The PDK used here is ASAP7 with modified .lib files: the timing, capacitance and power values were changed, while the .lef, .gds and wire RC files are unchanged. All results below are for the modified .lib, and differ from what the original PDK gives.

## config.mk

```make
export PLATFORM = asap7
export DESIGN_NAME = lsu
export DESIGN_NICKNAME = d
export VERILOG_FILES = /design/src/rtl/lsu_pkg.sv /design/src/rtl/lsu_load_ext.sv /design/src/rtl/lsu.sv
export SDC_FILE = /design/constraint.sdc
export NUM_CORES = 1
export LEC_CHECK = 0
export ABC_CLOCK_PERIOD_IN_PS = 660
export BUFFER_PORTS_ARGS = -buffer_cell BUFx2_ASAP7_75t_R
export CORE_MARGIN = 1
export CORE_UTILIZATION = 55
export CORNER = TC
export DETAILED_ROUTE_END_ITERATION = 10
export GPL_ROUTABILITY_DRIVEN = 0
export GPL_TIMING_DRIVEN = 0
export HOLD_SLACK_MARGIN = 10.0
export PLACE_DENSITY = 0.83
export RECOVER_POWER = 100
export SLEW_MARGIN = 15
export SYNTH_ARGS = -nofsm -noshare
export SYNTH_HDL_FRONTEND = slang
export SYNTH_SLANG_ARGS = --single-unit
export TC_NLDM_LIB_FILES = /design/modified/asap7sc7p5t_AO_RVT_TT_nldm_211120.lib /design/modified/asap7sc7p5t_INVBUF_RVT_TT_nldm_220122.lib /design/modified/asap7sc7p5t_OA_RVT_TT_nldm_211120.lib /design/modified/asap7sc7p5t_SIMPLE_RVT_TT_nldm_211120.lib /design/modified/asap7sc7p5t_SEQ_RVT_TT_nldm_220123.lib
```

## constraint.sdc

```tcl
# times in ps, capacitances in fF
create_clock -name clock -period 660 [get_ports clock]
set_clock_uncertainty 20 [all_clocks]
set_input_delay 66 -clock clock [delete_from_list [all_inputs] [get_ports clock]]
set_output_delay 66 -clock clock [all_outputs]
set_load 5 [all_outputs]
```

## src/rtl/lsu_pkg.sv

```systemverilog
// Shared definitions for the load/store unit: funct3 encodings, memory
// access-size codes, the sequencer state type and small decode helpers.
package lsu_pkg;

   localparam logic [2:0] F3_B  = 3'b000;
   localparam logic [2:0] F3_H  = 3'b001;
   localparam logic [2:0] F3_W  = 3'b010;
   localparam logic [2:0] F3_BU = 3'b100;
   localparam logic [2:0] F3_HU = 3'b101;

   localparam logic [1:0] SIZE_BYTE = 2'b00;
   localparam logic [1:0] SIZE_HALF = 2'b01;
   localparam logic [1:0] SIZE_WORD = 2'b10;

   typedef enum logic {
      IDLE  = 1'b0,
      SPLIT = 1'b1
   } state_t;

   // Memory access-size code for a given funct3 (low two bits carry the width).
   function automatic logic [1:0] sizeFromFunct3(input logic [2:0] funct3);
      case (funct3[1:0])
         2'b00:   return SIZE_BYTE;
         2'b01:   return SIZE_HALF;
         default: return SIZE_WORD;
      endcase
   endfunction

   // Index of the last byte beat for an access of the given size (N-1).
   function automatic logic [1:0] lastBeat(input logic [1:0] size);
      case (size)
         SIZE_BYTE: return 2'd0;
         SIZE_HALF: return 2'd1;
         default:   return 2'd3;
      endcase
   endfunction

   // Encodings with no meaning: 011, 11x, and the unsigned forms on a store.
   function automatic logic isIllegal(input logic store, input logic [2:0] funct3);
      return (funct3 == 3'b011) || (funct3[2:1] == 2'b11) || (store && funct3[2]);
   endfunction

endpackage

```

## src/rtl/lsu_load_ext.sv

```systemverilog
// Load result extension: sign- or zero-extends the low byte/halfword of the
// raw memory data according to the load funct3; words pass straight through.
module lsu_load_ext
   import lsu_pkg::*;
(
   input  logic [31:0] raw_i,
   input  logic [2:0]  funct3_i,
   output logic [31:0] data_o
);

   // Pick the extension rule from the load type.
   always_comb begin
      case (funct3_i)
         F3_B:    data_o = {{24{raw_i[7]}}, raw_i[7:0]};
         F3_H:    data_o = {{16{raw_i[15]}}, raw_i[15:0]};
         F3_BU:   data_o = {24'h000000, raw_i[7:0]};
         F3_HU:   data_o = {16'h0000, raw_i[15:0]};
         default: data_o = raw_i;
      endcase
   end

endmodule

```

## src/rtl/lsu.sv

```systemverilog
// Memory-stage load/store unit. Aligned accesses go to memory in one beat;
// misaligned halfword/word accesses are split into byte beats at consecutive
// addresses while the pipeline is stalled, and loads are reassembled.
module lsu
   import lsu_pkg::*;
(
   input  logic        clock,
   input  logic        reset,
   input  logic        req_valid,
   input  logic        req_store,
   input  logic [2:0]  req_funct3,
   input  logic [31:0] req_addr,
   input  logic [31:0] req_wdata,
   output logic        stall,
   output logic        load_valid,
   output logic [31:0] load_data,
   output logic        fault,
   output logic [31:0] mem_address,
   output logic        mem_rw,
   output logic [1:0]  mem_access_size,
   output logic [31:0] mem_data_in,
   input  logic [31:0] mem_data_out
);

   state_t      state_q, state_d;
   logic [1:0]  idx_q, idx_d;
   logic        store_q, store_d;
   logic [2:0]  funct3_q, funct3_d;
   logic [31:0] addr_q, addr_d;
   logic [31:0] wdata_q, wdata_d;
   logic [31:0] asm_q, asm_d;
   logic        loadValid_q, loadValid_d;
   logic [31:0] loadData_q, loadData_d;
   logic        fault_q, fault_d;

   logic [1:0]  reqSize;
   logic        reqIllegal;
   logic        reqMisaligned;
   logic [31:0] asmMerged;
   logic [7:0]  beatByte;
   logic [31:0] extRaw;
   logic [2:0]  extFunct3;
   logic [31:0] extData;

   // Decode the live request: width, legality and alignment.
   always_comb begin
      reqSize       = sizeFromFunct3(req_funct3);
      reqIllegal    = isIllegal(req_store, req_funct3);
      reqMisaligned = ((reqSize == SIZE_HALF) && req_addr[0]) ||
                      ((reqSize == SIZE_WORD) && (req_addr[1:0] != 2'b00));
   end

   // Current split beat: assembly register with this beat's byte dropped in,
   // and the store byte that belongs to this beat.
   always_comb begin
      asmMerged = asm_q;
      asmMerged[{idx_q, 3'b000} +: 8] = mem_data_out[7:0];
      beatByte = wdata_q[{idx_q, 3'b000} +: 8];
   end

   // Extension input: live memory data for single-beat loads, the assembled
   // bytes and latched funct3 on the final split beat.
   always_comb begin
      if (state_q == SPLIT) begin
         extRaw    = asmMerged;
         extFunct3 = funct3_q;
      end else begin
         extRaw    = mem_data_out;
         extFunct3 = req_funct3;
      end
   end

   lsu_load_ext uLoadExt (
      .raw_i    (extRaw),
      .funct3_i (extFunct3),
      .data_o   (extData)
   );

   // Sequencer: drives the memory port, stall, and next-state of the latched
   // request, beat index, assembly register and registered result pulses.
   always_comb begin
      state_d         = state_q;
      idx_d           = idx_q;
      store_d         = store_q;
      funct3_d        = funct3_q;
      addr_d          = addr_q;
      wdata_d         = wdata_q;
      asm_d           = asm_q;
      loadValid_d     = 1'b0;
      loadData_d      = loadData_q;
      fault_d         = 1'b0;
      stall           = 1'b0;
      mem_address     = req_addr;
      mem_rw          = 1'b0;
      mem_access_size = SIZE_WORD;
      mem_data_in     = req_wdata;

      case (state_q)
         IDLE: begin
            if (req_valid) begin
               if (reqIllegal) begin
                  fault_d = 1'b1;
               end else if (!reqMisaligned) begin
                  mem_rw          = req_store;
                  mem_access_size = reqSize;
                  if (!req_store) begin
                     loadValid_d = 1'b1;
                     loadData_d  = extData;
                  end
               end else begin
                  mem_rw          = req_store;
                  mem_access_size = SIZE_BYTE;
                  mem_data_in     = {24'h000000, req_wdata[7:0]};
                  store_d         = req_store;
                  funct3_d        = req_funct3;
                  addr_d          = req_addr;
                  wdata_d         = req_wdata;
                  asm_d           = {24'h000000, mem_data_out[7:0]};
                  idx_d           = 2'd1;
                  state_d         = SPLIT;
                  stall           = 1'b1;
               end
            end
         end

         SPLIT: begin
            mem_address     = addr_q + {30'b0, idx_q};
            mem_rw          = store_q;
            mem_access_size = SIZE_BYTE;
            mem_data_in     = {24'h000000, beatByte};
            asm_d           = asmMerged;
            if (idx_q == lastBeat(sizeFromFunct3(funct3_q))) begin
               state_d = IDLE;
               idx_d   = 2'd0;
               if (!store_q) begin
                  loadValid_d = 1'b1;
                  loadData_d  = extData;
                end
            end else begin
               idx_d = idx_q + 2'd1;
               stall = 1'b1;
            end
         end

         default: begin
            state_d = IDLE;
            idx_d   = 2'd0;
         end
      endcase

      if (reset) begin
         mem_rw = 1'b0;
      end
   end

   // State and result registers; reset aborts any split in progress.
   always_ff @(posedge clock) begin
      if (reset) begin
         state_q     <= IDLE;
         idx_q       <= 2'd0;
         store_q     <= 1'b0;
         funct3_q    <= 3'b000;
         addr_q      <= 32'h0;
         wdata_q     <= 32'h0;
         asm_q       <= 32'h0;
         loadValid_q <= 1'b0;
         loadData_q  <= 32'h0;
         fault_q     <= 1'b0;
      end else begin
         state_q     <= state_d;
         idx_q       <= idx_d;
         store_q     <= store_d;
         funct3_q    <= funct3_d;
         addr_q      <= addr_d;
         wdata_q     <= wdata_d;
         asm_q       <= asm_d;
         loadValid_q <= loadValid_d;
         loadData_q  <= loadData_d;
         fault_q     <= fault_d;
      end
   end

   assign load_valid = loadValid_q;
   assign load_data  = loadData_q;
   assign fault      = fault_q;

endmodule

```

## asap7_excerpts/config.mk

```make
# From asap7/config.mk (excerpt)
# A value set with ?= is a default, which the design's own settings replace.
export DONT_USE_CELLS          = *x1p*_ASAP7* *xp*_ASAP7*
export DONT_USE_CELLS          += SDF* ICG*
export IO_PLACER_H             ?= M4
export IO_PLACER_V             ?= M5
export PLACE_DENSITY ?= 0.60
export MIN_ROUTING_LAYER       ?= M2
export MIN_CLK_ROUTING_LAYER   ?= M4
export MAX_ROUTING_LAYER       ?= M7
```

## asap7_excerpts/tech.lef

```lef
# From asap7/lef/asap7_tech_1x_201209.lef (excerpt)
LAYER M2
  TYPE ROUTING ;
  DIRECTION HORIZONTAL ;
  WIDTH 0.018 ;
  PITCH 0.045 0.036 ;
END M2
LAYER M3
  TYPE ROUTING ;
  DIRECTION VERTICAL ;
  PITCH 0.036 ;
  WIDTH 0.018 ;
END M3
LAYER M4
  TYPE ROUTING ;
  DIRECTION HORIZONTAL ;
  PITCH 0.048 ;
  WIDTH 0.024 ;
END M4
LAYER M5
  TYPE ROUTING ;
  DIRECTION VERTICAL ;
  PITCH 0.048 ;
  WIDTH 0.024 ;
END M5
LAYER M6
  TYPE ROUTING ;
  DIRECTION HORIZONTAL ;
  PITCH 0.064 ;
  WIDTH 0.032 ;
END M6
LAYER M7
  TYPE ROUTING ;
  DIRECTION VERTICAL ;
  PITCH 0.064 ;
  WIDTH 0.032 ;
  TYPE ROUTING ;
  DIRECTION VERTICAL ;
END M7
# From asap7/lef/asap7sc7p5t_28_R_1x_220121a.lef (excerpt)
SITE asap7sc7p5t
  CLASS CORE ;
  SIZE 0.054 BY 0.270 ;
END asap7sc7p5t
```

## asap7_excerpts/setRC.tcl

```tcl
# From asap7/setRC.tcl (excerpt)
# kohm/um and fF/um, for estimates until the routed wires are extracted.
set_layer_rc -layer M2 -resistance 4.62311E-02 -capacitance 1.84542E-01
set_layer_rc -layer M3 -resistance 3.63251E-02 -capacitance 1.53955E-01
set_layer_rc -layer M4 -resistance 2.03083E-02 -capacitance 1.89434E-01
set_layer_rc -layer M5 -resistance 1.93005E-02 -capacitance 1.71593E-01
set_layer_rc -layer M6 -resistance 1.18619E-02 -capacitance 1.76146E-01
set_layer_rc -layer M7 -resistance 1.25311E-02 -capacitance 1.47030E-01
set_wire_rc -signal -resistance 3.23151E-02 -capacitance 1.73323E-01
set_wire_rc -clock -resistance 5.13971E-02 -capacitance 1.44549E-01
```

## asap7_excerpts/modified/cells.lib

```liberty
/* Modified .lib (not the original ASAP7 values) */
/* Excerpt of the modified library that the flow read. It holds, for a selection of cell families,
   the type with the most instances after synthesis of run 1. Some cells of the worst setup path
   after synthesis of run 1 are included. Delay tables are given for some arcs of that path, cut to
   the rows and columns near its slews and loads. Where several tables fit an arc's edges, the
   slowest sets its delay; tables that set no delay on this path are left out. Further tables are
   examples, with their first few index points only. All files have the units and conditions of the
   first. Other cells, attributes and tables are omitted. */
/* /design/modified/asap7sc7p5t_AO_RVT_TT_nldm_211120.lib (modified) */
library (asap7sc7p5t_AO_RVT_TT_nldm_211120) {
  delay_model : table_lookup;
  capacitive_load_unit (1,ff);
  leakage_power_unit : "1pW";
  time_unit : "1ps";
  voltage_unit : "1V";
  nom_voltage : 0.7;
  lu_table_template (delay_template_7x7_x1) {
    variable_1 : input_net_transition;
    variable_2 : total_output_net_capacitance;
  }
  cell (AO21x1_ASAP7_75t_R) {
    area : 0.08748;
    leakage_power () {
      value : 71.5865;
    }
    pin (Y) {
      direction : output;
      function : "(A1 * A2) + (B)";
      max_capacitance : 46.08;
      timing () {
        related_pin : "A1";
        timing_sense : positive_unate;
        timing_type : combinational;
        cell_rise (delay_template_7x7_x1) {
          index_1 ("5, 10");
          index_2 ("0.72, 1.44");
          values ( \
            "16.3236, 19.5276", \
            "17.4083, 20.6107" \
          );
        }
      }
    }
    pin (A1) {
      direction : input;
      capacitance : 0.483742;
    }
    pin (A2) {
      direction : input;
      capacitance : 0.495917;
    }
    pin (B) {
      direction : input;
      capacitance : 0.496541;
    }
  }
}
/* /design/modified/asap7sc7p5t_INVBUF_RVT_TT_nldm_220122.lib (modified) */
library (asap7sc7p5t_INVBUF_RVT_TT_nldm_211120) {
  lu_table_template (delay_template_7x7_x1) {
    variable_1 : input_net_transition;
    variable_2 : total_output_net_capacitance;
  }
  cell (BUFx2_ASAP7_75t_R) {
    area : 0.0729;
    leakage_power () {
      value : 99.591;
    }
    pin (Y) {
      direction : output;
      function : "A";
      max_capacitance : 92.16;
    }
    pin (A) {
      direction : input;
      capacitance : 0.491537;
    }
  }
  cell (BUFx3_ASAP7_75t_R) {
    area : 0.08748;
    pin (Y) {
      direction : output;
      function : "A";
      max_capacitance : 92.16;
      timing () {
        related_pin : "A";
        timing_sense : positive_unate;
        timing_type : combinational;
        cell_fall (delay_template_7x7_x1) {
          index_1 ("5, 10, 20");
          index_2 ("5.76, 11.52, 23.04");
          values ( \
            "22.1729, 28.6899, 41.1255", \
            "23.8371, 30.3763, 42.8197", \
            "27.4133, 33.7866, 46.2186" \
          );
        }
      }
    }
    pin (A) {
      direction : input;
      capacitance : 0.579223;
    }
  }
  cell (INVx1_ASAP7_75t_R) {
    area : 0.04374;
    leakage_power () {
      value : 35.8112;
    }
    pin (Y) {
      direction : output;
      function : "!A";
      max_capacitance : 46.08;
      timing () {
        related_pin : "A";
        timing_sense : negative_unate;
        timing_type : combinational;
        cell_rise (delay_template_7x7_x1) {
          index_1 ("5, 10, 20");
          index_2 ("1.44, 2.88");
          values ( \
            "10.4317, 16.51", \
            "12.3129, 18.3517", \
            "16.1847, 22.4345" \
          );
        }
      }
    }
    pin (A) {
      direction : input;
      capacitance : 0.545537;
    }
  }
}
/* /design/modified/asap7sc7p5t_OA_RVT_TT_nldm_211120.lib (modified) */
library (asap7sc7p5t_OA_RVT_TT_nldm_211120) {
  lu_table_template (delay_template_7x7_x1) {
    variable_1 : input_net_transition;
    variable_2 : total_output_net_capacitance;
  }
  power_lut_template (power_template_7x7_x1) {
    variable_1 : input_transition_time;
    variable_2 : total_output_net_capacitance;
  }
  cell (OA211x2_ASAP7_75t_R) {
    area : 0.11664;
    leakage_power () {
      value : 99.821;
    }
    pin (Y) {
      direction : output;
      function : "(A1 * B * C) + (A2 * B * C)";
      max_capacitance : 92.16;
      timing () {
        related_pin : "C";
        timing_sense : positive_unate;
        timing_type : combinational;
        when : "(A1 * A2 * B)";
        cell_fall (delay_template_7x7_x1) {
          index_1 ("10, 20, 40");
          index_2 ("2.88, 5.76");
          values ( \
            "35.4629, 40.8082", \
            "38.3278, 43.6483", \
            "44.6889, 50.042" \
          );
        }
      }
      internal_power () {
        related_pin : "C";
        when : "(!A1 * A2 * B)";
        rise_power (power_template_7x7_x1) {
          index_1 ("5, 10");
          index_2 ("1.44, 2.88");
          values ( \
            "0.273676, 0.282666", \
            "0.27081, 0.280002" \
          );
        }
      }
    }
    pin (A1) {
      direction : input;
      capacitance : 0.629639;
    }
    pin (A2) {
      direction : input;
      capacitance : 0.666811;
    }
    pin (B) {
      direction : input;
      capacitance : 0.508017;
    }
    pin (C) {
      direction : input;
      capacitance : 0.521746;
    }
  }
}
/* /design/modified/asap7sc7p5t_SIMPLE_RVT_TT_nldm_211120.lib (modified) */
library (asap7sc7p5t_SIMPLE_RVT_TT_nldm_211120) {
  lu_table_template (delay_template_7x7_x1) {
    variable_1 : input_net_transition;
    variable_2 : total_output_net_capacitance;
  }
  power_lut_template (power_template_7x7_x1) {
    variable_1 : input_transition_time;
    variable_2 : total_output_net_capacitance;
  }
  cell (AND2x2_ASAP7_75t_R) {
    area : 0.08748;
    leakage_power () {
      value : 55.4208;
    }
    pin (Y) {
      direction : output;
      function : "(A * B)";
      max_capacitance : 92.16;
      timing () {
        related_pin : "A";
        timing_sense : positive_unate;
        timing_type : combinational;
        cell_rise (delay_template_7x7_x1) {
          index_1 ("5, 10");
          index_2 ("1.44, 2.88");
          values ( \
            "22.3686, 26.4934", \
            "23.763, 27.8753" \
          );
        }
      }
    }
    pin (A) {
      direction : input;
      capacitance : 0.550992;
    }
    pin (B) {
      direction : input;
      capacitance : 0.600007;
    }
  }
  cell (FAx1_ASAP7_75t_R) {
    area : 0.20412;
    leakage_power () {
      value : 108.216;
    }
    pin (CON) {
      direction : output;
      function : "(!A * !B) + (!A * !CI) + (!B * !CI)";
      max_capacitance : 46.08;
      timing () {
        related_pin : "CI";
        timing_sense : negative_unate;
        timing_type : combinational;
        when : "(A * !B)";
        cell_fall (delay_template_7x7_x1) {
          index_1 ("20, 40");
          index_2 ("2.88, 5.76, 11.52");
          values ( \
            "38.0281, 57.8896, 97.8061", \
            "45.7966, 65.8976, 105.723" \
          );
        }
      }
    }
    pin (SN) {
      direction : output;
      function : "(A * B * !CI) + (A * !B * CI) + (!A * B * CI) + (!A * !B * !CI)";
      max_capacitance : 46.08;
    }
    pin (A) {
      direction : input;
      capacitance : 2.24716;
    }
    pin (B) {
      direction : input;
      capacitance : 2.45595;
    }
    pin (CI) {
      direction : input;
      capacitance : 1.83819;
    }
  }
  cell (NAND2x1_ASAP7_75t_R) {
    area : 0.08748;
    leakage_power () {
      value : 33.7571;
    }
    pin (Y) {
      direction : output;
      function : "(!A) + (!B)";
      max_capacitance : 46.08;
      timing () {
        related_pin : "A";
        timing_sense : negative_unate;
        timing_type : combinational;
        cell_rise (delay_template_7x7_x1) {
          index_1 ("5, 10, 20");
          index_2 ("0.72, 1.44, 2.88");
          values ( \
            "10.6884, 13.7415, 19.6965", \
            "12.4553, 15.6086, 21.5437", \
            "16.2232, 19.3171, 25.3257" \
          );
        }
      }
      internal_power () {
        related_pin : "B";
        rise_power (power_template_7x7_x1) {
          index_1 ("5, 10");
          index_2 ("0.72, 1.44");
          values ( \
            "0.310232, 0.322573", \
            "0.298027, 0.307696" \
          );
        }
      }
    }
    pin (A) {
      direction : input;
      capacitance : 1.22783;
    }
    pin (B) {
      direction : input;
      capacitance : 1.22801;
    }
  }
  cell (NOR2x1_ASAP7_75t_R) {
    area : 0.08748;
    leakage_power () {
      value : 36.1076;
    }
    pin (Y) {
      direction : output;
      function : "(!A * !B)";
      max_capacitance : 46.08;
      timing () {
        related_pin : "A";
        timing_sense : negative_unate;
        timing_type : combinational;
        cell_rise (delay_template_7x7_x1) {
          index_1 ("5, 10");
          index_2 ("0.72, 1.44");
          values ( \
            "8.9263, 11.6247", \
            "10.3724, 13.0921" \
          );
        }
      }
    }
    pin (A) {
      direction : input;
      capacitance : 1.23167;
    }
    pin (B) {
      direction : input;
      capacitance : 1.25113;
    }
  }
  cell (OR2x2_ASAP7_75t_R) {
    area : 0.08748;
    pin (Y) {
      direction : output;
      function : "(A) + (B)";
      max_capacitance : 92.16;
      timing () {
        related_pin : "B";
        timing_sense : positive_unate;
        timing_type : combinational;
        cell_fall (delay_template_7x7_x1) {
          index_1 ("10, 20, 40, 80");
          index_2 ("1.44, 2.88, 5.76");
          values ( \
            "34.9431, 39.9076, 48.1645", \
            "39.6165, 44.5818, 52.8457", \
            "48.2358, 53.2758, 61.5816", \
            "60.3997, 65.6647, 74.2329" \
          );
        }
      }
    }
    pin (A) {
      direction : input;
      capacitance : 0.587792;
    }
    pin (B) {
      direction : input;
      capacitance : 0.604086;
    }
  }
  cell (OR3x1_ASAP7_75t_R) {
    area : 0.08748;
    leakage_power () {
      value : 70.1384;
    }
    pin (Y) {
      direction : output;
      function : "(A) + (B) + (C)";
      max_capacitance : 46.08;
    }
    pin (A) {
      direction : input;
      capacitance : 0.68615;
    }
    pin (B) {
      direction : input;
      capacitance : 0.641552;
    }
    pin (C) {
      direction : input;
      capacitance : 0.641884;
    }
  }
  cell (XOR2x2_ASAP7_75t_R) {
    area : 0.16038;
    leakage_power () {
      value : 110.076;
    }
    pin (Y) {
      direction : output;
      function : "(A * !B) + (!A * B)";
      max_capacitance : 92.16;
      timing () {
        related_pin : "A";
        timing_sense : positive_unate;
        timing_type : combinational;
        when : "!B";
        cell_rise (delay_template_7x7_x1) {
          index_1 ("5, 10, 20");
          index_2 ("1.44, 2.88");
          values ( \
            "20.8296, 24.3622", \
            "21.9204, 25.4506", \
            "23.9429, 27.4567" \
          );
        }
      }
    }
    pin (A) {
      direction : input;
      capacitance : 0.865587;
    }
    pin (B) {
      direction : input;
      capacitance : 0.913709;
    }
  }
}
/* /design/modified/asap7sc7p5t_SEQ_RVT_TT_nldm_220123.lib (modified) */
library (asap7sc7p5t_SEQ_RVT_TT_nldm_220123) {
  lu_table_template (delay_template_7x7) {
    variable_1 : input_net_transition;
    variable_2 : total_output_net_capacitance;
  }
  power_lut_template (passive_power_template_7x1) {
    variable_1 : input_transition_time;
  }
  cell (DFFHQNx1_ASAP7_75t_R) {
    area : 0.2916;
    leakage_power () {
      value : 170.005;
    }
    pin (QN) {
      direction : output;
      function : "IQN";
      max_capacitance : 46.08;
      timing () {
        related_pin : "CLK";
        timing_sense : non_unate;
        timing_type : rising_edge;
        cell_fall (delay_template_7x7) {
          index_1 ("5, 10");
          index_2 ("0.72, 1.44");
          values ( \
            "64.0091, 71.387", \
            "66.4608, 73.8368" \
          );
        }
      }
    }
    pin (CLK) {
      direction : input;
      capacitance : 0.488978;
      internal_power () {
        when : "(!D * !QN)";
        fall_power (passive_power_template_7x1) {
          index_1 ("5, 10");
          values ( \
            "0.768942, 0.764343" \
          );
        }
      }
    }
    pin (D) {
      direction : input;
      capacitance : 0.575587;
    }
    ff (IQN,IQNN) {
      clocked_on : "CLK";
      next_state : "!D";
    }
  }
}
```

Results with the modified .lib:
* Word-level counts from Yosys, hierarchy flattened *
Index checks and enable logic that the tools add are counted.

storage, ports and cells
  bits in registers = 137
  bits in latches = 0
  memory bits (writable) = 0
  bits in read-only memories = 0
  input bits = 103
  output and inout port bits = 102
  logic and storage cells = 103
  memories kept = 0

cells by class
  $add $sub $neg = 3
  multiply operators = 0
  divide/modulo/power cells = 0
  order comparisons = 0
  equal/unequal tests = 18
  shift operators = 3
  multiplexer cells = 51
  bitwise operators = 3
  reductions and logical operators = 15

operators by type and width
  kind                    count
  $mux 32                 14
  $pmux 32 s2             3
  $pmux 32 s4             1
  $add 32x2->32           1
  $bwmux 32               1
  $shift 8x7->32 const A  1
  $shiftx 32x6->8         1
  $shiftx 8x7->32         1
  $pmux 2 s2              5
  $mux 2                  9
  $mux 1                  14
  $ne 2x2->1 const B      6
  $eq 2x1->1 const B      4
  $neg 5->7               1
  $eq 3x3->1 const B      2
  $logic_not 2->1         3
  $pmux 1 s2              3
  $reduce_and 6->1        1
  $eq 2x2->1 const B      2
  $reduce_and 4->1        1
  $eq 3x1->1 const B      1
  $eq 3x2->1 const B      1
  $logic_and 1x1->1       3
  $logic_not 3->1         1
  other kinds (9)         13

* Longest topological paths before layout *
Gate-level depths: netlist of run 1.

  depth after elaboration = 10
  depth in mapped cells = 11

* Cells and area by module *
From an unflattened synthesis of run 1, not the netlist that was laid out.

unflattened totals
  cell total of the unflattened synthesis = 991
  area, all modules = 119.687 µm²

modules (own cells, without submodules)
  module        instances  cells each  area an instance (µm²)
  lsu           1          948         114.949
  lsu_load_ext  1          43          4.738

* Least setup slack after synthesis of run 1 *
OpenSTA, ideal clock, no wires.

  path kind = reg-to-output
  start point = register idx_q[0]
  end point = output port mem_address[28]
  data arrival time = 506.9 ps
  required time = 574.0 ps
  slack = 67.1 ps
  cell stages (with the launch flop) = 12
  path through = DFFHQNx1 BUFx2 OR2x2 INVx1 FAx1 OR4x1 BUFx3 OR2x2 BUFx2 OR4x1 OR2x2 OA211x2

between the ends
  word-level cells in the longest chain between the ends = 2

RTL lines
  element                   RTL line    text
  start: declaration        lsu.sv:26   logic [1:0] idx_q, idx_d;
  start signal: assignment  lsu.sv:171  idx_q <= idx_d;
  $add 32x2->32             lsu.sv:127  mem_address = addr_q + {30'b0, idx_q};
  $mux 32                   lsu.sv:98   case (state_q)
  end: declaration          lsu.sv:18   output logic [31:0] mem_address,

Every way passes these cells.

* Worst setup path in the final report of run 1 *
Same ends and word-level chain as after synthesis.

* The excerpt's cells in the synthesized netlist of run 1 *
instances and area
  library cell      count  area (µm²)
  DFFHQNx1          137    39.949
  NAND2x1           129    11.285
  OA211x2           103    12.014
  BUFx2             101    7.363
  AO21x1            98     8.573
  AND2x2            64     5.599
  INVx1             59     2.581
  OR3x1             36     3.149
  OR2x2             15     1.312
  XOR2x2            12     1.925
  NOR2x1            4      0.350
  BUFx3             3      0.262
  FAx1              1      0.204
  other types (22)  211    27.250
  all cells         973    121.816

* Cell delays on the worst setup path before layout of run 1 *
OpenSTA, ideal clock, no wires.

launch
  path kind = reg-to-output
  clock arrival at the launching flip-flop = 0.0 ps

arcs
  library cell  pins       edge in and out  input transition (ps)  fanout  output load (fF)  cell delay (ps)
  DFFHQNx1      CLK -> QN  rise -> fall     0.0                    1       0.49              59.2
  BUFx2         A -> Y     fall -> fall     23.7                   10      7.65              35.7
  OR2x2         A -> Y     fall -> fall     29.4                   2       1.72              43.7
  INVx1         A -> Y     fall -> rise     19.2                   1       1.84              17.6
  FAx1          CI -> CON  rise -> fall     22.0                   4       3.43              42.6
  OR4x1         D -> Y     fall -> fall     68.6                   1       0.58              66.2
  BUFx3         A -> Y     fall -> fall     19.9                   9       6.96              28.7
  OR2x2         A -> Y     fall -> fall     19.8                   1       0.49              36.2
  BUFx2         A -> Y     fall -> fall     12.9                   10      7.86              32.4
  OR4x1         B -> Y     fall -> fall     29.9                   2       1.51              64.1
  OR2x2         B -> Y     fall -> fall     29.3                   1       0.51              40.4
  OA211x2       C -> Y     fall -> fall     12.4                   1       5.00              40.1

end of the path
  data arrival time = 506.9 ps
  required time = 574.0 ps
  slack = 67.1 ps

Results with the modified .lib:
==> qor.log, run 1 <==
qor: synthesis.synth_seq_cells 137
qor: critical_path.crit-reg2reg-capture asm_q[28]$_SDFFE_PP0P_
qor: finish.flow.area_growth_from_synthesis 28.3%
qor: cts.path_clk_slew 15 ps
qor: floorplan.io_pins 205
qor: critical_path.cell_depth_of_the_worst_flop_to_flop_path 7
qor: synthesis.mean_cell_area_of_the_mapped_netlist 0.125 um^2
qor: floorplan.initial_standard_cell_utilization_of_the_core 56.3%
qor: floorplan.floorplan.die_area 285 um^2
qor: route.drt-initial-drc-count 259
qor: grt.grt_max_degree 17
qor: power_and_ir_drop.p_leak 92.7 nW
qor: finish.layout_commonest_cell BUFx2
qor: worst_hold_path.worstHoldPathCells 3
qor: floorplan.total_number_of_placement_rows 54
qor: sta.final_worst_path_period_share 97.8%
qor: cts.cts.sink_count 137
qor: place.io_buffers 196
qor: sta.finalMaxSlewViolations 0
qor: critical_path.slowest_stage_cell_on_the_critical_path DFFHQNx1
qor: critical_path.critical_path.n_buffers_inverters 4
qor: critical_path.worst_reg2reg_startpoint state_q$_SDFF_PP0_
qor: critical_path.crit_path_cell_trace BUFx3, OR2x2, INVx2, FAx1, OR4x1, BUFx3, OR2x2, OR4x1, OR2x2, OA211x2, BUFx2
qor: critical_path.worst_path_dominant_cell_family simple AND/OR/NAND/NOR gates
qor: critical_path.timing.critical_path.required 574 ps
qor: sta.headroom_to_the_max_slew_limit 69.5%
qor: critical_path.endpoint_kind primary output
qor: critical_path.critical_path.startpoint_type flip-flop
qor: floorplan.dieWidth 16.9 um
qor: grt.first_global_vias 10233
qor: critical_path.timing.critical_path.arrival 559 ps
qor: cts.cts-root-buf BUFx4
qor: route.num_vias 11015
qor: synthesis.syn-instance-count 973
qor: run_status.outcome complete, no violations
qor: route.post_drt_via_cell_ratio 7.52
qor: grt.wire_length_of_the_first_global_routing_pass 5.04 mm
qor: cts.h_tree_levels 4
qor: synthesis.yosys.area.top_type_share 32.8%
qor: place.dpl.hpwl 2.37 mm
qor: sta.worst_pin_slew 97.6 ps
qor: run.max_cap_violations 0
qor: worst_hold_path.beginning_of_the_worst_hold_path req_funct3[0]
qor: sta.finalHoldViolations 0
qor: place.numPlacedInstances 1277
qor: critical_path.critical-path-top-cell-by-count OR2x2
qor: route.ant_nets 0
qor: synthesis.synthesis.nets 1077
qor: grt.grt_remaining_overflow 0
qor: finish.nNetsFinal 1448
qor: route.routed_wirelength 3.25 mm
qor: sta.min_period 645 ps
qor: place.post_dp_cell_area 139 um^2
qor: cts.cts.path.max_buffers 2
qor: sta.clock.fmax 1.55 GHz
qor: sta.final_count_of_negative_setup_slack_endpoints 0
qor: critical_path.path_max_fanout 8
qor: synthesis.netlist.top_cell.by_area DFFHQNx1
qor: critical_path.criticalPathCategory reg2out
qor: grt.grtUsageTotal 13.8%
qor: finish.filler_cell_count 1073
qor: finish.proportion_of_layout_cells_with_a_drive_suffix_above_1 54.2%
qor: synthesis.synth_area 122 um^2
qor: cts.cts_tree done
qor: finish.commonest_cells_after_routing_fill_and_taps_aside BUFx2 (448), DFFHQNx1 (137), NAND2x1 (129)
qor: worst_hold_path.hold-path-endpoint funct3_q[0]$_SDFFE_PP0P_
qor: synthesis.ys_seq_area_share 32.8%
qor: cts.cts_inserted_buffers 17
qor: finish.layout.cells.non_filler 1465
qor: route.post_detailed_route_drc_marker_count 0
qor: finish.post-route-cell-area 156 um^2
qor: worst_hold_path.worst_min_path_class in2reg
qor: cts.insertion_delay 82 ps
qor: synthesis.netlist_top_cells_area DFFHQNx1 (33%), OA211x2 (9.9%), NAND2x1 (9.3%)
qor: sta.setup_repair_after_global_routing_missed_its_margin no
qor: route.route.detailed.wl_per_inst 2.22 um
qor: power_and_ir_drop.vdd_ir_drop_max 2.24 mV
qor: synthesis.yosys.cell_types.count 35
qor: synthesis.ys_warn_count 1
qor: floorplan.die_height 16.9 um
qor: critical_path.reg2reg_slack 260 ps
qor: power_and_ir_drop.powerDensity 5250 mW/mm^2
qor: route.drt_pre_antenna_iters 4
qor: critical_path.critical_path.max_stage_delay 68 ps
qor: finish.antenna_cells 0
qor: floorplan.placeableCoreArea 217 um^2
qor: sta.setup_total_negative_slack 0 ps
[power breakdown]
| part | switching, mW | internal [mW] |
|---|---|---|
| logic | 0.106 | 0.106 |
| registers | 0.0115 | 0.361 |
| clock network | 0.111 | 0.124 |
[kinds of logic (layout without fill, tap and decap cells)]
group,count (synthesis),after routing,share of synthesized area [%]
buffers and inverters,165,549,8.59
DFF,137,137,32.8
xor gates and xnor gates,14,14,1.84
and+or+nand+nor,304,304,22.6
AOI/OAI and AO/OA,351,351,33.9
adders and majority gates,2,2,0.275
[sequential cells by signal, summed over array words and instances, names as in the netlist]
register and cells:
store_q 1, load_valid 1, load_data 32, addr_q 32, state_q 1, funct3_q 3
asm_q 32, fault 1, idx_q 2, wdata_q 32
[per-stage QoR]
stage | setup WS (ps) | utilization (%) | hold slack, ps | total power, mW
finish | 14.7 | 72.2 | 14.3 | 0.820
floorplan | 67.1 | - | 47.0 | 0.537
global route | 2.28 | 72.2 | 10.7 | 0.836
global placement | 23.4 | 64.3 | 54.8 | 0.578
detailed placement | 21.8 | 64.3 | 54.8 | 0.579
CTS | 7.66 | 72.2 | 11.5 | 0.818
[synthesized netlist by cell type (all sizes together)]
cell    number
AND2        64
AND3        27
AND4         2
AND5         1
AO21        98
AO22         3
AO221       19
AO31         9
AOI21       36
AOI211      11
AOI22        1
AOI221       9
BUF        106
DFFHQN     137
FA           1
INV         59
MAJ          1
NAND2      129
NAND3        8
NOR2         4
OA21        29
OA211      103
OA222        8
OAI21       24
OAI22        1
OR2         15
OR3         37
OR4         13
OR5          4
XNOR2        2
XOR2        12
[layer usage]
metal	track usage [%]	vias to the layer above	share of wire (%)	wire length, um
M1	-	4182	-	-
M2	31.0	5784	35	1130
M3	27.9	876	48	1570
M4	3.48	171	12	396
M5	4.73	2	4.6	150
M6	0	0	0.031	1
M7	0	-	0	0
[timing repair]
| item | in CTS | in global routing |
|---|---|---|
| setup buffers | 10 | 3 |
| hold endpoints to repair | 103 | 1 |
| hold buffers | 144 | 1 |
| setup endpoints to repair | 19 | 7 |
| pin swaps | 6 | 5 |
| resized for setup | 3 | 1 |
[layout make-up]
| type | instances | area [um^2] | area share (%) |
|---|---|---|---|
| inverters | 59 | 2.61 | 1.67 |
| well taps | 108 | 3.15 | 2.01 |
| clock buffers | 20 | 3.67 | 2.35 |
| plain buffers | 104 | 7.74 | 4.95 |
| multi-input cells | 671 | 71.4 | 45.7 |
| clock inverters | 12 | 1.91 | 1.22 |
| repair buffers | 354 | 25.9 | 16.6 |
| flip-flops and latches | 137 | 39.9 | 25.6 |
[how the worst max path moves through the flow]
stage                                     start               to  slack [ps]  cells after the start
after global placement    idx_q[1]$_SDFFE_PP0P_  mem_address[28]          23                     11
final                     idx_q[0]$_SDFFE_PP0P_  mem_address[28]          15                     11
after CTS                 idx_q[1]$_SDFFE_PP0P_  mem_address[21]           8                     10
after detailed placement  idx_q[1]$_SDFFE_PP0P_  mem_address[28]          22                     11
after floorplan           idx_q[0]$_SDFFE_PP0P_  mem_address[28]          67                     11
after global routing      idx_q[0]$_SDFFE_PP0P_  mem_address[28]           2                     11
[worst min-delay path, stage by stage]
cell	delay [ps]
BUFx2	14
BUFx2	24
OA211x2	28
Power figures use the tool's default switching activity.
==> run 2: changes to the inputs <==
- CELL_PAD_IN_SITES_DETAIL_PLACEMENT: default -> 1
- CELL_PAD_IN_SITES_GLOBAL_PLACEMENT: default -> 2
- CORE_UTILIZATION: 55 -> 35
- PLACE_DENSITY: 0.83 -> 0.84
Results with the modified .lib:
==> run 2 against run 1 <==
Effect of this change: largest cell class unchanged; via count is 1.8% lower; power is 0.40% higher; die area is 50% higher; cell count is 2.0% higher; critical path depth stayed put; global-route usage is 3.2 points lower; worst setup slack better by 0.50 ps.
==> qor.log, run 2 (synthesized netlist as in run 1, its figures left out) <==
qor: grt.first_global_vias 10578 [was 10233]
qor: floorplan.die_height 20.7 um [was 16.9 um]
qor: floorplan.placeableCoreArea 341 um^2 [was 217 um^2]
qor: run_status.outcome complete, no violations [unchanged]
qor: sta.final_count_of_negative_setup_slack_endpoints 0 [unchanged]
qor: floorplan.io_pins 205 [unchanged]
qor: critical_path.slowest_stage_cell_on_the_critical_path DFFHQNx1 [unchanged]
qor: place.post_dp_cell_area 140 um^2 [was 139 um^2]
qor: route.routed_wirelength 3.73 mm [was 3.25 mm]
qor: route.drt_pre_antenna_iters 4 [unchanged]
qor: finish.antenna_cells 0 [unchanged]
qor: sta.finalMaxSlewViolations 0 [unchanged]
qor: finish.commonest_cells_after_routing_fill_and_taps_aside BUFx2 (447), DFFHQNx1 (137), NAND2x1 (129) [was BUFx2 (448), DFFHQNx1 (137), NAND2x1 (129)]
qor: critical_path.criticalPathCategory reg2out [unchanged]
qor: finish.flow.area_growth_from_synthesis 29.2% [was 28.3%]
qor: critical_path.endpoint_kind primary output [unchanged]
qor: route.num_vias 10813 [was 11015]
qor: sta.final_worst_path_period_share 97.7% [was 97.8%]
qor: power_and_ir_drop.clock_network_power_share 28.9% [was 28.7%]
qor: floorplan.total_number_of_placement_rows 68 [was 54]
qor: cts.insertion_delay 82 ps [about the same]
qor: grt.wire_length_of_the_first_global_routing_pass 5.65 mm [was 5.04 mm]
qor: floorplan.dieWidth 20.7 um [was 16.9 um]
qor: worst_hold_path.worstHoldPathCells 3 [unchanged]
qor: sta.finalHoldViolations 0 [unchanged]
qor: critical_path.timing.critical_path.arrival 559 ps [about the same]
qor: finish.nNetsFinal 1449 [was 1448]
qor: grt.grt_remaining_overflow 0 [unchanged]
qor: critical_path.worstSetupPathDepth 11 [unchanged]
qor: cts.path_clk_slew 16 ps [was 15 ps]
qor: critical_path.critical_path.n_buffers_inverters 4 [unchanged]
qor: sta.clock.fmax 1.55 GHz [about the same]
qor: sta.setup_total_negative_slack 0 ps [unchanged]
qor: route.drt-initial-drc-count 216 [was 259]
qor: sta.worst_pin_slew 97.0 ps [was 97.6 ps]
qor: power_and_ir_drop.power_report.internal_total 0.591 mW [was 0.592 mW]
qor: power_and_ir_drop.p_seq_share 45.2% [was 45.4%]
qor: critical_path.worst_path_dominant_cell_family simple AND/OR/NAND/NOR gates [unchanged]
qor: floorplan.initial_standard_cell_utilization_of_the_core 35.7% [was 56.3%]
qor: critical_path.crit_path_cell_trace OR2x2, INVx2, FAx1, OR4x1, BUFx3, OR3x2, OR4x1, BUFx3, NAND2x1, AO22x1, BUFx2 [was BUFx3, OR2x2, INVx2, FAx1, OR4x1, BUFx3, OR2x2, OR4x1, OR2x2, OA211x2, BUFx2]
qor: sta.setup_repair_after_global_routing_missed_its_margin no [unchanged]
qor: route.post_detailed_route_drc_marker_count 0 [unchanged]
qor: power_and_ir_drop.vdd_ir_drop_max 1.47 mV [was 2.24 mV]
qor: power_and_ir_drop.p_leak 93.2 nW [was 92.7 nW]
qor: route.route.detailed.wl_per_inst 2.50 um [was 2.22 um]
qor: power_and_ir_drop.powerDensity 5230 mW/mm^2 [was 5250 mW/mm^2]
qor: cts.h_tree_levels 4 [unchanged]
qor: cts.cts-root-buf BUFx4 [unchanged]
qor: power_and_ir_drop.combinationalPowerShare 25.9% [was 25.8%]
qor: critical_path.critical_path.max_stage_delay 84 ps [was 68 ps]
qor: route.ant_nets 0 [unchanged]
qor: sta.min_period 645 ps [about the same]
qor: floorplan.floorplan.die_area 427 um^2 [was 285 um^2]
qor: power_and_ir_drop.switching_power 0.232 mW [was 0.229 mW]
qor: critical_path.path_max_fanout 6 [was 8]
qor: place.dpl.hpwl 2.74 mm [was 2.37 mm]
qor: critical_path.critical_path.startpoint_type flip-flop [unchanged]
qor: cts.cts_inserted_buffers 17 [unchanged]
qor: grt.grtUsageTotal 10.5% [was 13.8%]
qor: cts.cts_tree done [unchanged]
qor: finish.post-route-cell-area 157 um^2 [was 156 um^2]
qor: cts.cts.sink_count 137 [unchanged]
qor: place.io_buffers 196 [unchanged]
qor: grt.grt_max_degree 17 [unchanged]
qor: critical_path.timing.critical_path.required 574 ps [about the same]
qor: critical_path.cell_depth_of_the_worst_flop_to_flop_path 7 [unchanged]
qor: sta.headroom_to_the_max_slew_limit 69.7% [was 69.5%]
qor: finish.proportion_of_layout_cells_with_a_drive_suffix_above_1 54.3% [was 54.2%]
qor: finish.filler_cell_count 2379 [was 1073]
qor: finish.layout_commonest_cell BUFx2 [unchanged]
qor: route.post_drt_via_cell_ratio 7.24 [was 7.52]
qor: cts.cts.path.max_buffers 2 [unchanged]
qor: worst_hold_path.worst_min_path_class in2reg [unchanged]
qor: run.max_cap_violations 0 [unchanged]
qor: power_and_ir_drop.p_sw_share 28.2% [was 27.9%]
[run 2: changes by cell type in the layout (fill, tap and decap cells not counted), sizes merged]
cell | before | now
BUF | 478 | 479
[run 2: layout make-up]
class	count	area, um^2	share of cell area [%]
plain buffers	104	7.80	4.96
clock buffers	20	3.67	2.33
clock inverters	12	1.88	1.20
inverters	59	2.61	1.66
multi-input cells	671	71.5	45.4
flip-flops and latches	137	39.9	25.4
well taps	136	3.97	2.52
repair buffers	355	26.0	16.5
[run 2: per-stage QoR]
stage	cells	hold slack (ps)	power [mW]	setup WS (ps)	utilization (%)
after global placement	1305	55.5	0.581	11.4	41.1
final	1494	14.4	0.823	15.2	46.1
after CTS	1491	10.9	0.826	2.78	46.1
after floorplan	973	47.0	0.537	67.1	-
after detailed placement	1305	54.7	0.582	12.8	41.1
after global routing	1494	10.4	0.842	0.266	46.1
[run 2: path summary, 6_finish.rpt]
check,from,endpoint,slack [ps]
hold / removal,req_funct3[0],funct3_q[0]$_SDFFE_PP0P_,14
setup / recovery,addr_q[0]$_SDFFE_PP0P_,mem_address[22],15
hold reg to reg,load_data[3]$_SDFFE_PP0P_,load_data[3]$_SDFFE_PP0P_,55
setup reg to reg,state_q$_SDFF_PP0_,asm_q[24]$_SDFFE_PP0P_,253
[run 2: what timing repair did]
action                                  in CTS  in global routing
pin swaps                                    5                  6
endpoints found under the setup margin      21                 14
setup buffers                               10                  4
resized for setup                            5                  0
cloned                                       0                  0
endpoints found under the hold margin      112                  0
hold buffers                               145                  0
[run 2: worst min-delay path, delay by kind of cell]
| kind | cells | cell delay [ps] |
|---|---|---|
| buf+inv | 2 | 38 |
| compound gates | 1 | 28 |
[run 2: per-layer routing]
layer,routed length (um),global-route usage [%],vias to the layer above
M1,-,-,4184
M2,1520,24.1,5956
M3,1850,21.6,526
M4,212,2.05,147
M5,152,3.25,0
M6,0,0,0
M7,0,0,-
[run 2: power by group through the flow]
stage | Clock (mW) | Combinational (mW) | Sequential [mW]
floorplan | 0 | 0.155 | 0.382
global placement | 0 | 0.198 | 0.383
detailed placement | 0 | 0.199 | 0.383
CTS | 0.240 | 0.213 | 0.373
global route | 0.248 | 0.222 | 0.373
finish | 0.238 | 0.213 | 0.372
==> run 3: changes to the inputs <==
- ABC_CLOCK_PERIOD_IN_PS: 660 -> 520
- CORE_UTILIZATION: 35 -> 32
- PLACE_DENSITY: 0.84 -> 0.81
- clock period: 660 -> 520 ps (I/O delays scaled with it)
Results with the modified .lib:
==> run 3 against run 2 <==
Effect of this change: the flow now finishes with violations (negative setup slack); die area rose by 8.5%; via count is 4.9% higher; routed wire length up 7.7%; utilization shrank 0.98 points; cell count grew 7.4%; sequential power increased by 26%; register-to-register slack lost 180 ps; flip-flop and latch count unchanged; final area grew 7.0%; global-route usage barely moved; combinational power up 38%; critical path type unchanged.
==> qor.log, run 3 (synthesized netlist as in run 1, its figures left out) <==
qor: route.routed_wirelength 4.02 mm [was 3.73 mm]
qor: finish.multi_input_comb_area 71.7 um^2 [was 71.5 um^2]
qor: worst_hold_path.beginning_of_the_worst_hold_path mem_data_out[10] [was req_funct3[0]]
qor: route.post_detailed_route_drc_marker_count 0 [unchanged]
qor: place.dpl_worst_slack -103 ps [was 12.8 ps]
qor: sta.final_count_of_negative_setup_slack_endpoints 33 [was 0]
qor: critical_path.crit-reg2reg-capture idx_q[1]$_SDFFE_PP0P_ [was asm_q[24]$_SDFFE_PP0P_]
qor: route.ant_nets 0 [unchanged]
qor: finish.layout_commonest_cell BUFx2 [unchanged]
qor: cts.path_clk_slew 18 ps [was 16 ps]
qor: route.route.detailed.wl_per_inst 2.51 um [was 2.50 um]
qor: route.post_drt_via_cell_ratio 7.07 [was 7.24]
qor: place.dpl.hpwl 2.86 mm [was 2.74 mm]
qor: cts.cts.path.max_buffers 2 [unchanged]
qor: finish.filler_cell_count 2548 [was 2379]
qor: critical_path.reg2reg_slack 74 ps [was 253 ps]
qor: grt.wire_length_of_the_first_global_routing_pass 6.04 mm [was 5.65 mm]
qor: finish.ff_latch_area 39.9 um^2 [unchanged]
qor: grt.grtUsageTotal 10.5% [about the same]
qor: finish.layout.cells.non_filler 1604 [was 1494]
qor: critical_path.worst_reg2reg_startpoint idx_q[0]$_SDFFE_PP0P_ [was state_q$_SDFF_PP0_]
qor: sta.setup_repair_after_global_routing_missed_its_margin yes [was no]
qor: grt.grt_max_degree 20 [was 17]
qor: floorplan.total_number_of_placement_rows 71 [was 68]
qor: finish.proportion_of_layout_cells_with_a_drive_suffix_above_1 58.5% [was 54.3%]
qor: power_and_ir_drop.vdd_ir_drop_max 1.86 mV [was 1.47 mV]
qor: floorplan.die_height 21.5 um [was 20.7 um]
qor: worst_hold_path.worst_min_path_class in2reg [unchanged]
qor: grt.first_global_vias 11106 [was 10578]
qor: critical_path.critical_path.startpoint_type flip-flop [unchanged]
qor: cts.cts_inserted_buffers 17 [unchanged]
qor: floorplan.floorplan.die_area 463 um^2 [was 427 um^2]
qor: critical_path.cell_depth_of_the_worst_flop_to_flop_path 9 [was 7]
qor: finish.flow.area_growth_from_synthesis 38.2% [was 29.2%]
qor: floorplan.initial_standard_cell_utilization_of_the_core 32.7% [was 35.7%]
qor: run_status.outcome finished with violations [was complete, no violations]
qor: finish.final_core_util 45.2% [was 46.1%]
qor: sta.setup_slack -102 ps [was 15.2 ps]
qor: critical_path.criticalPathCategory reg2out [unchanged]
qor: power_and_ir_drop.p_leak 106 nW [was 93.2 nW]
qor: sta.finalMaxSlewViolations 0 [unchanged]
qor: cts.cts.sink_count 137 [unchanged]
qor: critical_path.timing.critical_path.arrival 550 ps [was 559 ps]
qor: sta.headroom_to_the_max_slew_limit 55.0% [was 69.7%]
qor: floorplan.dieWidth 21.5 um [was 20.7 um]
qor: floorplan.placeableCoreArea 373 um^2 [was 341 um^2]
qor: finish.post-route-cell-area 168 um^2 [was 157 um^2]
qor: sta.clock.fmax 1.61 GHz
qor: critical_path.endpoint_kind primary output [unchanged]
qor: cts.cts-root-buf BUFx4 [unchanged]
qor: finish.nNetsFinal 1553 [was 1449]
qor: sta.final_worst_path_period_share 120%
qor: route.drt_pre_antenna_iters 4 [unchanged]
qor: grt.grt_remaining_overflow 0 [unchanged]
qor: worst_hold_path.worstHoldPathCells 4 [was 3]
qor: cts.insertion_delay 82 ps [about the same]
qor: critical_path.path_max_fanout 5 [was 6]
qor: run_status.violations negative setup slack
qor: finish.commonest_cells_after_routing_fill_and_taps_aside BUFx2 (486), DFFHQNx1 (137), NAND2x1 (128) [was BUFx2 (447), DFFHQNx1 (137), NAND2x1 (129)]
qor: sta.min_period 622 ps
qor: cts.cts_tree done [unchanged]
qor: place.io_buffers 196 [unchanged]
qor: route.num_vias 11343 [was 10813]
qor: route.drt-initial-drc-count 330 [was 216]
qor: place.numPlacedInstances 1311 [was 1305]
qor: cts.h_tree_levels 4 [unchanged]
qor: critical_path.timing.critical_path.required 448 ps [was 574 ps]
qor: power_and_ir_drop.powerDensity 6390 mW/mm^2 [was 5230 mW/mm^2]
qor: sta.finalHoldViolations 0 [unchanged]
qor: place.post_dp_cell_area 141 um^2 [was 140 um^2]
qor: sta.worst_pin_slew 144 ps [was 97.0 ps]
qor: worst_hold_path.hold-path-endpoint load_data[10]$_SDFFE_PP0P_ [was funct3_q[0]$_SDFFE_PP0P_]
qor: finish.antenna_cells 0 [unchanged]
qor: floorplan.io_pins 205 [unchanged]
qor: run.max_cap_violations 0 [unchanged]
[run 3: cell count changes in the layout (fill, tap and decap cells not counted), moves of 2 or more]
cell	change
AO21x1	-10
BUFx3	+42
BUFx4f	-3
INVx5	-2
AO22x1	-3
BUFx2	+39
AO21x2	+10
INVx4	+2
AO22x2	+3
CKINVDCx8	+2
BUFx6f	+22
[run 3: routing by layer]
layer	up-vias	GRT usage [%]	routed length, um
M6	0	0	0
M3	514	21.8	2010
M5	0	2.81	143
M7	-	0	0
M1	4392	-	-
M4	162	2.24	226
M2	6275	23.9	1650
[run 3: worst max path at each step]
stage,start,to,slack (ps),depth (start not counted)
2_1_floorplan,idx_q[0]$_SDFFE_PP0P_,mem_address[17],-48,10
3_3_place_gp,idx_q[1]$_SDFFE_PP0P_,mem_address[17],-103,10
3_5_place_dp,idx_q[1]$_SDFFE_PP0P_,mem_address[17],-103,10
4_1_cts,idx_q[0]$_SDFFE_PP0P_,mem_address[28],-108,12
5_1_grt,idx_q[0]$_SDFFE_PP0P_,mem_address[28],-122,12
6_report,idx_q[0]$_SDFFE_PP0P_,mem_address[28],-102,12
[run 3: worst max-delay path, cell delays in order (launching register included)]
cell	delay, ps
DFFHQNx1	74
BUFx6f	23
OR2x2	36
INVx2	13
FAx1	25
OR4x1	61
BUFx3	26
OR2x2	37
BUFx6f	22
OR4x1	59
OR2x2	40
OA211x2	31
BUFx6f	20
[run 3: repair_timing]
item                                   CTS  global route
resized for setup                       72            14
setup buffers                           33             7
endpoints found under the hold margin  118             0
pin swaps                               39            28
setup endpoints to repair               59            60
hold buffers                           227             0
[run 3: per-stage QoR]
| step | hold WS, ps | TNS [ps] | power, mW |
|---|---|---|---|
| 4_1_cts | 10.6 | -2072 | 1.08 |
| 5_1_grt | 9.94 | -2656 | 1.10 |
| 3_3_place_gp | 55.2 | -1354 | 0.740 |
| 2_1_floorplan | 33.0 | -325 | 0.682 |
| 6_report | 11.9 | -1997 | 1.08 |
| 3_5_place_dp | 54.8 | -1347 | 0.741 |
[run 3: power by group]
part / internal, mW / switching (mW)
logic: 0.151 / 0.144
registers: 0.457 / 0.0127
clock network: 0.156 / 0.154
total: 0.765 / 0.310
[run 3: cell type report]
class                           count  share of cell area [%]
Multi-Input combinational cell    671                    42.6
Sequential cell                   137                    23.7
Timing Repair Buffer              462                    21.4
Buffer                            101                    4.62
Tap cell                          142                    2.46
Clock buffer                       17                    2.00
Clock inverter                     15                    1.66
Inverter                           59                    1.55
